**src/rtl/btn_debounce_3ch.sv**
```systemverilog
`default_nettype none
// ============================================================================
//  Module   : btn_debounce_3ch
//  Brief    : Three-channel synchroniser + debouncer feeding the (a|b)&c
//             logic stage. Produces clean levels, one-cycle rise/fall
//             strobes, per-channel busy flags and a saturating glitch count.
//  Revision : 1.0  initial release
// ============================================================================
module btn_debounce_3ch #(
    parameter int SYNC_STAGES = 2,
    parameter int DB_COUNT    = 20,
    parameter int CNT_W       = 5
) (
    input  logic       clk,
    input  logic       rst,
    input  logic [2:0] raw_in,
    output logic       a,
    output logic       b,
    output logic       c,
    output logic [2:0] rise,
    output logic [2:0] fall,
    output logic [2:0] busy,
    output logic [7:0] glitch_cnt
);

    // Terminal count of the stability counter: reaching it accepts the level.
    localparam logic [CNT_W-1:0] c_cnt_max = CNT_W'(DB_COUNT - 1);

    typedef enum logic [0:0] {
        ST_IDLE  = 1'b0,
        ST_CHECK = 1'b1
    } state_t;

    logic [2:0] w_level;
    logic [2:0] w_rise;
    logic [2:0] w_fall;
    logic [2:0] w_busy;
    logic [2:0] w_abort;

    // ------------------------------------------------------------------------
    // Per-channel synchroniser and debounce FSM (three identical copies)
    // ------------------------------------------------------------------------
    for (genvar i = 0; i < 3; i++) begin : g_ch
        logic [SYNC_STAGES-1:0] r_sync;
        logic                   w_s;
        state_t                 r_state;
        state_t                 w_state_nxt;
        logic [CNT_W-1:0]       r_cnt;
        logic [CNT_W-1:0]       w_cnt_nxt;
        logic                   r_level;
        logic                   w_level_nxt;
        logic                   r_rise;
        logic                   r_fall;
        logic                   r_busy;
        logic                   w_rise_nxt;
        logic                   w_fall_nxt;
        logic                   w_abort_i;

        // Flop chain: raw input goes straight into the first flop, no logic ahead of it.
        always_ff @(posedge clk) begin
            if (rst) begin
                r_sync <= '0;
            end else begin
                r_sync <= {r_sync[SYNC_STAGES-2:0], raw_in[i]};
            end
        end

        assign w_s = r_sync[SYNC_STAGES-1];

        // Next-state logic: require DB_COUNT consecutive differing samples.
        always_comb begin
            w_state_nxt = r_state;
            w_cnt_nxt   = r_cnt;
            w_level_nxt = r_level;
            w_rise_nxt  = 1'b0;
            w_fall_nxt  = 1'b0;
            w_abort_i   = 1'b0;
            case (r_state)
                ST_IDLE: begin
                    w_cnt_nxt = '0;
                    if (w_s != r_level) begin
                        w_state_nxt = ST_CHECK;
                        w_cnt_nxt   = CNT_W'(1);
                    end
                end
                ST_CHECK: begin
                    if (w_s == r_level) begin
                        // Input bounced back before becoming stable.
                        w_state_nxt = ST_IDLE;
                        w_cnt_nxt   = '0;
                        w_abort_i   = 1'b1;
                    end else if (r_cnt == c_cnt_max) begin
                        w_state_nxt = ST_IDLE;
                        w_cnt_nxt   = '0;
                        w_level_nxt = w_s;
                        w_rise_nxt  = w_s;
                        w_fall_nxt  = ~w_s;
                    end else begin
                        w_cnt_nxt = r_cnt + CNT_W'(1);
                    end
                end
                default: begin
                    w_state_nxt = ST_IDLE;
                    w_cnt_nxt   = '0;
                end
            endcase
        end

        // State, level, strobe and busy registers.
        always_ff @(posedge clk) begin
            if (rst) begin
                r_state <= ST_IDLE;
                r_cnt   <= '0;
                r_level <= 1'b0;
                r_rise  <= 1'b0;
                r_fall  <= 1'b0;
                r_busy  <= 1'b0;
            end else begin
                r_state <= w_state_nxt;
                r_cnt   <= w_cnt_nxt;
                r_level <= w_level_nxt;
                r_rise  <= w_rise_nxt;
                r_fall  <= w_fall_nxt;
                r_busy  <= (w_state_nxt == ST_CHECK);
            end
        end

        assign w_level[i] = r_level;
        assign w_rise[i]  = r_rise;
        assign w_fall[i]  = r_fall;
        assign w_busy[i]  = r_busy;
        assign w_abort[i] = w_abort_i;
    end

    // ------------------------------------------------------------------------
    // Glitch counter: adds the number of channels aborting this cycle
    // ------------------------------------------------------------------------
    logic [7:0] r_glitch;
    logic [1:0] w_abort_sum;
    logic [8:0] w_glitch_sum;

    assign w_abort_sum  = {1'b0, w_abort[0]} + {1'b0, w_abort[1]} + {1'b0, w_abort[2]};
    assign w_glitch_sum = {1'b0, r_glitch} + {7'd0, w_abort_sum};

    // Saturate at 255 rather than wrapping.
    always_ff @(posedge clk) begin
        if (rst) begin
            r_glitch <= 8'd0;
        end else begin
            r_glitch <= w_glitch_sum[8] ? 8'hFF : w_glitch_sum[7:0];
        end
    end

    assign a          = w_level[0];
    assign b          = w_level[1];
    assign c          = w_level[2];
    assign rise       = w_rise;
    assign fall       = w_fall;
    assign busy       = w_busy;
    assign glitch_cnt = r_glitch;

endmodule
`default_nettype wire

```
**config.mk**
```make
export PLATFORM = asap7
export DESIGN_NAME = btn_debounce_3ch
export DESIGN_NICKNAME = d
export VERILOG_FILES = /design/src/rtl/btn_debounce_3ch.sv
export SDC_FILE = /design/constraint.sdc
export NUM_CORES = 1
export LEC_CHECK = 0
export BUFFER_PORTS_ARGS = -buffer_cell BUFx2_ASAP7_75t_R
export CAP_MARGIN = 20
export CORE_MARGIN = 1
export CORE_UTILIZATION = 39
export CORNER = TC
export CTS_BUF_LIST = BUFx2_ASAP7_75t_R BUFx4_ASAP7_75t_R BUFx8_ASAP7_75t_R
export DETAILED_ROUTE_END_ITERATION = 8
export GPL_TIMING_DRIVEN = 1
export SETUP_SLACK_MARGIN = 2.0
export SLEW_MARGIN = 5
export SYNTH_ARGS = -nofsm -noshare
export SYNTH_HDL_FRONTEND = slang
export SYNTH_SLANG_ARGS = --single-unit
```
**constraint.sdc**
```tcl
# times in ps, capacitances in fF
create_clock -name clk -period 810 [get_ports clk]
set_input_delay 243 -clock clk [delete_from_list [all_inputs] [get_ports clk]]
set_output_delay 243 -clock clk [all_outputs]
set_load 2 [all_outputs]
```
# Yosys cells after proc, flatten, opt, wreduce, memory -nomap -nowiden
# Cells that the tools add are included.
# totals
output_inout_bits,20
input_bits,5
wordCells,83
reg_bits,41
# classes
mux,31
bitwise,12
add_sub_neg,6
reduce_logical,6
eq_ne,9
# op_table
op,count
5-bit 2-to-1 mux,6
5-bit case mux with 2 select lines,3
1-bit 2-to-1 mux,18
"5-bit by 1-bit adder with 5-bit output, second input constant",3
"5-bit == test, second input constant",3
1-bit NOT,12
4-bit OR reduction,3
8-bit by 2-bit adder with 9-bit output,1
3-bit AND reduction,3
8-bit 2-to-1 mux,1
1-bit case mux with 2 select lines,3
1-bit == test,3
1-bit inequality test,3
1-bit by 1-bit adder with 2-bit output,1
2-bit by 1-bit adder with 2-bit output,1

# Logic depth before layout (Yosys ltp)
# Gate-level depths: netlist of run 1.
# logic_depth
depth_word,7
ltp_mapped,10
ltp_nobuf,9

# Worst setup path before layout of run 1
# OpenSTA, ideal clock, no wires.
# synth_timing
kind,register to register
startpoint,register g_ch[0].r_sync[1]
endpoint,"register r_glitch[1], in the netlist glitch_cnt[1]"
required_ps,788.5
setup_time_ps,21.5
stages_incl_launch_ff,11
path_buffers,1
period_less_slack_ps,395.6
setup_slack_ps,414.4
arrival_ps,374.1
cell_sequence,DFFHQNx1 > XNOR2x2 > NAND2x1 > FAx1 > NAND2x1 > FAx1 > INVx2 > OR4x1 > OR3x1 > BUFx6f > AOI21x1
# synth_via
elab_chain_len,7
# synth_lines
item,line_no,source
from (decl),44,logic [SYNC_STAGES-1:0] r_sync;
from (signal assigned),64,"r_sync <= {r_sync[SYNC_STAGES-2:0], raw_in[i]};"
1-bit == test,87,if (w_s == r_level) begin
1-bit 2-to-1 mux,87,
1-bit 2-to-1 mux,78,case (r_state)
1-bit by 1-bit adder with 2-bit output,142,"assign w_abort_sum = {1'b0, w_abort[0]} + {1'b0, w_abort[1]} + {1'b0, w_abort[2]};"
2-bit by 1-bit adder with 2-bit output,142,
8-bit by 2-bit adder with 9-bit output,143,"assign w_glitch_sum = {1'b0, r_glitch} + {7'd0, w_abort_sum};"
8-bit 2-to-1 mux,150,r_glitch <= w_glitch_sum[8] ? 8'hFF : w_glitch_sum[7:0];
to (signal assigned),150,
to (decl),138,logic [7:0] r_glitch;
# No other way between the ends.
# A chain may end at the register's enable or synchronous reset.

# Final worst setup path of run 1
# layout_timing
startpoint,register g_ch[0].r_busy
endpoint,output port busy[0]
# layout_lines
item,line_no,source
from (decl),54,logic r_busy;
from (signal assigned),124,r_busy <= (w_state_nxt == ST_CHECK);
to (decl),22,"output logic [2:0] busy,"
# No word-level cell between the ends.

==> summary.md, run 1 <==
| Metric | Value |
|---|---|
| Synth area leader | DFFHQNx1 |
| Synth Cell Area | approximately 26 um^2 |
| Fraction of layout cells with a size suffix above 1 | between 30% and 40% |
| WL/cell | roughly 1.3 um |
| RSZ-0062 raised after global routing | no |
| Syn_area_per_cell | about 0.13 um^2 |
| PortBufs | 24 |
| CTS Hold Bufs | 0 |
| Max Slew Vio Count | 0 |
| Final nets | roughly 220 |
| Syn Nets | 198 |
| Worst slew margin | 72.9% |
| Critical path fanouts, max | 7 |
| Synth Warn # | 1 |
| Post-Synthesis Cells | around 190 |
| Post-Layout Cell Count | between 200 and 300 |
| Cts repair resizes | 0 |
| Combinational group share of total power | ~4.6% |
| Most area-consuming cells after synthesis | DFFHQNx1 47%, INVx1 5.3%, NOR2x1 5.1%, XNOR2x2 5.0%, AND3x1 4.8% |
| Crit start category | flop |
| Pwr dens | around 3500 nW/um^2 |
| Tmin final | around 410 ps |
| Yosys top cell area share | between 40% and 50% |
| Distinct cells, synth | 24 |
| Antenna-violating nets left | 0 |
| Seq. cell area | approximately 12 um^2 |
| I/O pins | 25 |
| Max IR drop VDD | just under 0.0009 V |
| Outcome | finished, final reports clean |
| Register area share after synthesis | a little under half |
| Clk root buf | BUFx2 |
| Psw | around 0.022 mW |
| Setup_tns | 0 ps |
| Maxcap violations | 0 |
| Largest net degree at the start of global routing | 16 |
| Clock sinks | slightly above 40 |
| Gr ovfl total | 0 |
| Post-route DRC | 0 |
| CP endpoint kind | primary output |
| Total global-route track usage | 4.59% |
| Die Span X | between 10 and 15 um |
| Crit path kind | reg2out |
| Arrival time worst endpoint | roughly 170 ps |
| Die area | just over 100 um^2 |
| Setup Viol. Count Final | 0 |
| Vias | between 1k and 1.5k |
| Drt pass-1 iters | 3 |
| Final wirelength | approximately 350 um |
| CTS buffer count | 5 |
| First-pass GRT wire length | a little under 600 um |
| CTS clock-pin slew for the worst setup and hold paths | 38 ps |
| Inst Count DP | 261 |
| Starting DRC count in detailed routing | 33 |
| Routed wl M3 | approximately 150 um |
| CTS tree | done |
| Fraction of the cycle the final worst path needs | roughly half |
| WP data required | 567 ps |
| Lkg Pwr | ~26 nW |
| Tightest Pin Transition | between 80 and 90 ps |
| Setup Fix Bufs, Post-CTS | 0 |
| WL M4 | between 20 and 30 um |
| Initial core utilization | a little over 40% |
| Hold Crit Class | reg2reg |
| Number of global-route vias before repair | ~1.4k |
| Seq pwr share | roughly 60% |
| Sw frac | 22.3% |
| DP Wirelength | between 200 and 300 um |
| Area occupied by multi-input gates | between 10 and 15 um^2 |
| Via/cell ratio | approximately 5.4 |
| Final GP Congestion | between 0.5 and 0.6 |
| # diodes | 0 |
| Latest clock arrival within the worst-skew pair | 53 ps |
| Clock Tree Buf Depth | 2 |
| Max Fclk | between 2000 and 2500 MHz |
| Pint | 0.0772 mW |
| Total power | 0.0993 mW |
| Power share of the clock group | 33.9% |
| Layout area overhead | 12.8% |
| M2 WL | about 160 um |
| Core ar. | 63.0 um^2 |
| Reg2Reg Setup Slack | 396 ps |
| Die height | approximately 10 um |
| Synthesis-stage register bit count | 41 |
| Hold Vio Cnt, Final | 0 |
| Number of fill cells | roughly 320 |
| # H-tree levels | 2 |
| Row count | 29 |
| Post-route clock skew | about 5 ps |
[final timing paths]
kind                startpoint                 to  cells past startpoint
max             g_ch[0].r_busy            busy[0]                      2
min          g_ch[1].r_sync[0]  g_ch[1].r_sync[1]                      1
max reg2reg  g_ch[0].r_sync[1]      glitch_cnt[1]                      9
min reg2reg  g_ch[1].r_sync[0]  g_ch[1].r_sync[1]                      1
[kinds of logic (layout without fill, tap and decap cells)]
kind of cell             count (synthesis)  count (layout)  synth area share, %
XOR/XNOR                                12              12                 7.54
flip-flops                              41              41                 46.9
adder cells (fa/ha/maj)                  2               2                 1.60
AO/OA/AOI/OAI                           27              27                 11.7
buffers and inverters                   47              67                 9.94
AND/OR/NAND/NOR                         62              62                 22.4
[worst max-delay path: stages, from the launching register on]
cell and delay [ps]:
DFFHQNx1 66, INVx2 24, BUFx2 27
[sequential cells by signal, summed over array words and instances (netlist names), 3 cells and up]
register     flops
g_ch.r_rise      3
g_ch.r_cnt      15
g_ch.r_busy      3
glitch_cnt       8
g_ch.r_fall      3
g_ch.r_sync      6
[synthesized netlist by cell type]
cell type,count
AND3x1,14
AND4x1,1
OA21x2,8
XOR2x2,4
XNOR2x2,8
NOR2x1,15
DFFHQNx1,41
AO21x1,4
AOI211x1,1
AND2x2,5
AND5x1,4
OR5x1,1
OR2x2,2
NAND2x1,10
BUFx2,11
INVx2,4
AOI21x1,9
INVx1,31
NOR3x1,1
FAx1,2
OR3x1,5
BUFx6f,1
OR4x1,4
OA211x2,5
[routing by layer]
layer	track usage (%)	share of wire [%]	vias up
M1	-	-	637
M2	10.7	45	749
M3	7.79	44	45
M4	2.68	7.5	15
M5	1.61	2.9	0
M6	0	0	0
M7	0	0	-
[power groups by stage]
stage,clock [mW],combinational [mW],sequential (mW)
final,0.0337,0.00452,0.0611
after global routing,0.0364,0.00485,0.0611
after CTS,0.0346,0.00458,0.0611
after detailed placement,0,0.00457,0.0638
after global placement,0,0.00459,0.0638
after floorplan,0,0.00385,0.0637
[stage by stage]
| stage | setup slack, ps | hold WS, ps | cell area [um^2] | util, % |
|---|---|---|---|---|
| 2_1_floorplan | 414 | 48.9 | 25.5 | - |
| 3_3_place_gp | 402 | 49.2 | 28.0 | 44.5 |
| 3_5_place_dp | 398 | 49.5 | 28.0 | 44.5 |
| 4_1_cts | 392 | 44.1 | 28.8 | 45.7 |
| 5_1_grt | 378 | 45.0 | 28.8 | 45.7 |
| 6_report | 396 | 43.7 | 28.8 | 45.7 |
[cell type report]
class	count	share of cell area, %
Multi-Input combinational cell	103	38.3
Clock inverter	1	0.203
Timing Repair Buffer	24	6.08
Clock buffer	7	2.48
Tap cell	58	5.88
Sequential cell	41	41.5
Inverter	35	5.52
[cells in the final DEF, fill, tap and decap left out, drive strengths merged]
cell type,synthesis,layout
DFFHQN,41,41
INV,35,36
BUF,12,31
NOR2,15,15
AND3,14,14
NAND2,10,10
AOI21,9,9
XNOR2,8,8
OA21,8,8
AND2,5,5
OR3,5,5
OA211,5,5
AND5,4,4
XOR2,4,4
OR4,4,4
AO21,4,4
OR2,2,2
FA,2,2
OR5,1,1
AND4,1,1
NOR3,1,1
AOI211,1,1
(Power assumes the default switching activity.)
==> run 2: changes to the inputs <==
clock period = 420 ps   (was 810 ps; I/O delays follow)
==> run 2 against run 1 <==
Compared with the run above:
- final area about the same
- worst setup slack lost 370 ps
- critical endpoint is now glitch_cnt[1]
- sequential power rose by 93%
- largest power group unchanged
- critical path depth grew 7
- die area stayed put
- sequential cell count unchanged
- routed wire length is 0.87% lower
==> summary.md, run 2 (synthesis results as in run 1) <==
| Metric | Value |
|---|---|
| I/O pins | 25 |
| Lkg Pwr | about 26 nW |
| Leading cell types in the layout, fill and taps excluded | 41 x DFFHQNx1, 31 x INVx1, 29 x BUFx2 |
| Crit start category | flop |
| Clk root buf | BUFx2 |
| Hold Crit Class | reg2reg |
| Placed cell areas | ~28 um^2 |
| Post-route DRC | 0 |
| Largest Register | g_ch.r_cnt |
| Pint | between 0.1 and 0.15 mW |
| Critical path fanouts, max | 5 |
| Cts repair resizes | 0 |
| Setup Viol. Count Final | 0 |
| # diodes | 0 |
| Final wirelength | around 340 um |
| Fraction of the cycle the final worst path needs | around 94% |
| WL/cell | between 1 and 1.5 um |
| Routed wl M3 | 151 um |
| Row count | 29 |
| Gr ovfl total | 0 |
| Most common cell after layout, fill and taps aside | DFFHQNx1 |
| Tmin final | around 400 ps |
| Vias | 1491 |
| Via/cell ratio | about 5.5 |
| CP endpoint kind | flop |
| Largest register FFs | 15 |
| Clock sinks | between 40 and 50 |
| RSZ-0062 raised after global routing | no |
| Latest clock arrival within the worst-skew pair | 54 ps |
| Seq pwr share | 66.4% |
| Crit path kind | reg2reg |
| Hold Vio Cnt, Final | 0 |
| Cell area after layout | roughly 29 um^2 |
| Die height | approximately 10 um |
| Drt pass-1 iters | 2 |
| WP data required | between 400 and 500 ps |
| Final nets | 220 |
| Worst slew margin | between 70 and 80% |
| CTS buffer count | 5 |
| Combinational group share of total power | 5.2% |
| Largest net degree at the start of global routing | 16 |
| Fraction of layout cells with a size suffix above 1 | about a third |
| Max Slew Vio Count | 0 |
| Maxcap violations | 0 |
| Pwr dens | around 6200 nW/um^2 |
| Setup Fix Bufs, Post-CTS | 0 |
| Tightest Pin Transition | 88.4 ps |
| M2 WL | 150 um |
| Total global-route track usage | roughly 4.5% |
| Total power | approximately 0.18 mW |
| Setup_tns | 0 ps |
| Initial core utilization | 40.5% |
| Layout area overhead | 12.7% |
| PortBufs | 24 |
| Die Span X | between 10 and 15 um |
| Final GP Congestion | between 0.5 and 0.6 |
| Number of fill cells | between 300 and 400 |
| Number of global-route vias before repair | around 1.4k |
| WL M4 | 25 um |
| Outcome | finished, final reports clean |
| Starting DRC count in detailed routing | 38 |
| Antenna-violating nets left | 0 |
| Max Fclk | roughly 2500 MHz |
| CTS Hold Bufs | 0 |
| CTS tree | done |
| Inst Count DP | between 200 and 300 |
| DP Wirelength | 261 um |
| Core ar. | between 60 and 70 um^2 |
| Arrival time worst endpoint | roughly 430 ps |
| Psw | 0.0429 mW |
| First-pass GRT wire length | 589 um |
| Die area | 102 um^2 |
| Clock Tree Buf Depth | 2 |
| CTS clock-pin slew for the worst setup and hold paths | around 38 ps |
| Max IR drop VDD | roughly 0.0014 V |
| # H-tree levels | 2 |
| Sw frac | around a quarter |
| Post-route clock skew | ~5.5 ps |
| Post-Layout Cell Count | 271 |
| Power share of the clock group | roughly 28% |
==> run 2: power by group through the flow <==
| stage | sequential (mW) | combinational (mW) | clock [mW] |
|---|---|---|---|
| after floorplan | 0.123 | 0.00742 | 0 |
| after global placement | 0.123 | 0.00933 | 0 |
| after detailed placement | 0.123 | 0.00934 | 0 |
| after CTS | 0.118 | 0.00937 | 0.0516 |
| after global routing | 0.118 | 0.00972 | 0.0551 |
| final | 0.118 | 0.00921 | 0.0503 |
==> run 2: cell type report <==
class | count | area, um^2 | share of cell area [%]
Clock buffer | 5 | 0.365 | 1.27
Clock inverter | 2 | 0.131 | 0.456
Inverter | 35 | 1.59 | 5.52
Multi-Input combinational cell | 103 | 11.0 | 38.3
Sequential cell | 41 | 12.0 | 41.6
Tap cell | 58 | 1.69 | 5.88
Timing Repair Buffer | 27 | 2.01 | 6.99
==> run 2: final timing paths <==
kind / slack, ps / to / cells after the start / from
setup / recovery: 24 / glitch_cnt[1] / 9 / a
hold / removal: 44 / g_ch[1].r_sync[1] / 1 / g_ch[1].r_sync[0]
setup reg to reg: 24 / glitch_cnt[1] / 9 / a
hold reg to reg: 44 / g_ch[1].r_sync[1] / 1 / g_ch[1].r_sync[0]
==> run 2: through the flow <==
step	util, %	setup WS (ps)	hold slack [ps]
floorplan	-	24.4	48.9
global placement	44.9	33.3	49.4
detailed placement	44.9	30.6	49.7
CTS	45.7	20.7	44.0
global route	45.7	5.90	45.2
finish	45.7	23.6	44.0
==> run 2: layer usage <==
layer / up-vias / share of wire [%] / track usage [%]
M1: 642 / - / -
M2: 780 / 44 / 10.1
M3: 50 / 44 / 7.82
M4: 19 / 7.3 / 2.23
M5: 0 / 4.7 / 2.45
M6: 0 / 0 / 0
M7: - / 0 / 0
==> run 2: worst max-delay path, cell delays in order (launching register included) <==
cell	delay (ps)
DFFHQNx1	63
XNOR2x2	42
NAND2x1	17
FAx1	65
NAND2x1	20
FAx1	33
INVx2	13
OR4x1	52
OR3x1	55
AOI21x1	18
==> run 3: changes to the inputs <==
clock period = 440 ps   (was 420 ps; I/O delays follow)
==> run 3 against run 2 <==
Compared with the run above:
- routed wire length is 0.58% higher
- die area did not move
- combinational power decreased by 10%
- final area about the same
- cell count is 0.74% lower
- total power increased by 3.3%
- worst setup slack improved by 2.8 ps
- clock power rose by 24%
- clock skew is 0.32 ps higher
- core utilization is essentially flat
- sequential share of layout area hardly changed
- non-clock buffer count shrank 3
==> summary.md, run 3 (synthesis results as in run 1) <==
| Metric | Value |
|---|---|
| Fraction of layout cells with a size suffix above 1 | about a third |
| Core ar. | between 60 and 70 um^2 |
| Die area | 102 um^2 |
| Initial core utilization | 40.5% |
| Arrival time worst endpoint | about 460 ps |
| Largest register FFs | 15 |
| Crit-path cells | XNOR2x2, NAND2x1, FAx1, NAND2x1, FAx1, INVx2, OR4x1, OR3x1, AOI21x1 |
| RSZ-0062 raised after global routing | no |
| Crit path largest cell delay | 71 ps |
| # diodes | 0 |
| First-pass GRT wire length | 592 um |
| Tmin final | just over 400 ps |
| Seq pwr share | roughly 62% |
| Crit start category | flop |
| PortBufs | 24 |
| Hold Vio Cnt, Final | 0 |
| Cts repair resizes | 0 |
| Setup Viol. Count Final | 0 |
| Kind of cell adding the most delay to the critical path | simple AND/OR/NAND/NOR gates |
| Via/cell ratio | around 5.3 |
| Post-route DRC | 0 |
| I/O pins | 25 |
| Crit path buffers/inverters | 1 |
| Total power | roughly 0.18 mW |
| Final GP Congestion | ~0.53 |
| Lkg Pwr | ~26 nW |
| Largest net degree at the start of global routing | 16 |
| Post-route clock skew | 5.78 ps |
| Vias | roughly 1.4k |
| Die Span X | between 10 and 15 um |
| Reg2Reg Setup Slack | around 26 ps |
| Layout area overhead | 12.8% |
| Tightest Pin Transition | between 80 and 90 ps |
| Final nets | about 220 |
| Pwr dens | approximately 6400 nW/um^2 |
| Combinational group share of total power | under 10% |
| Number of fill cells | between 300 and 400 |
| CTS buffer count | 5 |
| Placed cell areas | 28.0 um^2 |
| Clock Tree Buf Depth | 2 |
| Fraction of the cycle the final worst path needs | between 90 and 100% |
| Final wirelength | 345 um |
| Crit path kind | reg2reg |
| Antenna-violating nets left | 0 |
| Worst setup path startpoint | g_ch[0].r_sync[1] |
| # H-tree levels | 2 |
| Number of global-route vias before repair | ~1.4k |
| Pint | roughly 0.14 mW |
| Max IR drop VDD | 0.00142 V |
| WP data required | around 480 ps |
| Clock sinks | ~40 |
| Cell area after layout | ~29 um^2 |
| Sw frac | 22.4% |
| Row count | 29 |
| CTS clock-pin slew for the worst setup and hold paths | around 36 ps |
| Total global-route track usage | around 4.6% |
| CTS tree | done |
| Leading cell types in the layout, fill and taps excluded | 41 x DFFHQNx1, 31 x INVx1, 29 x BUFx2 |
| Latest clock arrival within the worst-skew pair | 54 ps |
| Hold Crit Class | reg2reg |
| Max Slew Vio Count | 0 |
| Psw | around 0.041 mW |
| Die height | around 10 um |
| WL/cell | around 1.3 um |
| Largest Register | g_ch.r_cnt |
| Starting DRC count in detailed routing | 26 |
| Maxcap violations | 0 |
| Crit path to | glitch_cnt[1] |
| Max Fclk | 2420 MHz |
| Clk root buf | BUFx2 |
| DP Wirelength | ~260 um |
| Worst slew margin | around three quarters |
| Worst r2r src | g_ch[0].r_sync[1] |
| Drt pass-1 iters | 2 |
| Setup Fix Bufs, Post-CTS | 0 |
| Slowest CP cell | DFFHQNx1 |
| Gr ovfl total | 0 |
| CTS Hold Bufs | 0 |
| Critical path fanouts, max | 5 |
| CP Depth | 9 |
| Outcome | finished, final reports clean |
| Most common cell after layout, fill and taps aside | DFFHQNx1 |
| R2R cell count | 9 |
| Setup_tns | 0 ps |
| CP endpoint kind | flop |
| Power share of the clock group | 34.0% |
| Reg-to-reg endpoint | glitch_cnt[1] |
==> run 3: cell count changes in the layout (fill, tap and decap cells not counted), sizes merged <==
cell | previous run | this run
BUF | 32 | 31
INV | 37 | 36
==> run 3: final cells by class <==
class                           instances  area, um^2  area share (%)
Tap cell                               58        1.69            5.88
Timing Repair Buffer                   24        1.75            6.08
Sequential cell                        41        12.0            41.5
Multi-Input combinational cell        103        11.0            38.3
Clock inverter                          1      0.0583           0.203
Inverter                               35        1.59            5.52
Clock buffer                            7       0.714            2.48
==> run 3: stage by stage <==
step                      instances  setup slack (ps)  hold slack [ps]  util, %
after floorplan                 191              44.4             48.9        -
after CTS                       269              24.1             48.5     45.7
after detailed placement        261              27.4             49.5     44.5
after global routing            269              11.2             48.9     45.7
after global placement          261              31.9             49.2     44.5
final                           269              26.3             48.1     45.7
==> run 3: power by group through the flow <==
| stage | Combinational, mW | Sequential (mW) | Clock [mW] |
|---|---|---|---|
| floorplan | 0.00708 | 0.117 | 0 |
| global placement | 0.00841 | 0.117 | 0 |
| detailed placement | 0.00840 | 0.118 | 0 |
| CTS | 0.00843 | 0.112 | 0.0638 |
| global route | 0.00883 | 0.113 | 0.0664 |
| finish | 0.00829 | 0.112 | 0.0623 |
==> run 3: worst min path at each step <==
| stage | depth (start not counted) | endpoint | slack [ps] | start |
|---|---|---|---|---|
| floorplan | 1 | g_ch[0].r_sync[1] | 49 | g_ch[0].r_sync[0] |
| global placement | 1 | g_ch[0].r_sync[1] | 49 | g_ch[0].r_sync[0] |
| detailed placement | 1 | g_ch[0].r_sync[1] | 50 | g_ch[0].r_sync[0] |
| CTS | 1 | g_ch[0].r_sync[1] | 48 | g_ch[0].r_sync[0] |
| global route | 1 | g_ch[2].r_sync[1] | 49 | g_ch[2].r_sync[0] |
| finish | 1 | g_ch[0].r_sync[1] | 48 | g_ch[0].r_sync[0] |
==> run 3: metal layers <==
| metal | GRT usage, % | wire length (um) | up-vias |
|---|---|---|---|
| M4 | 2.60 | 30 | 15 |
| M2 | 10.0 | 148 | 733 |
| M7 | 0 | 0 | - |
| M6 | 0 | 0 | 0 |
| M3 | 8.32 | 155 | 47 |
| M5 | 1.52 | 10 | 0 |
| M1 | - | - | 637 |
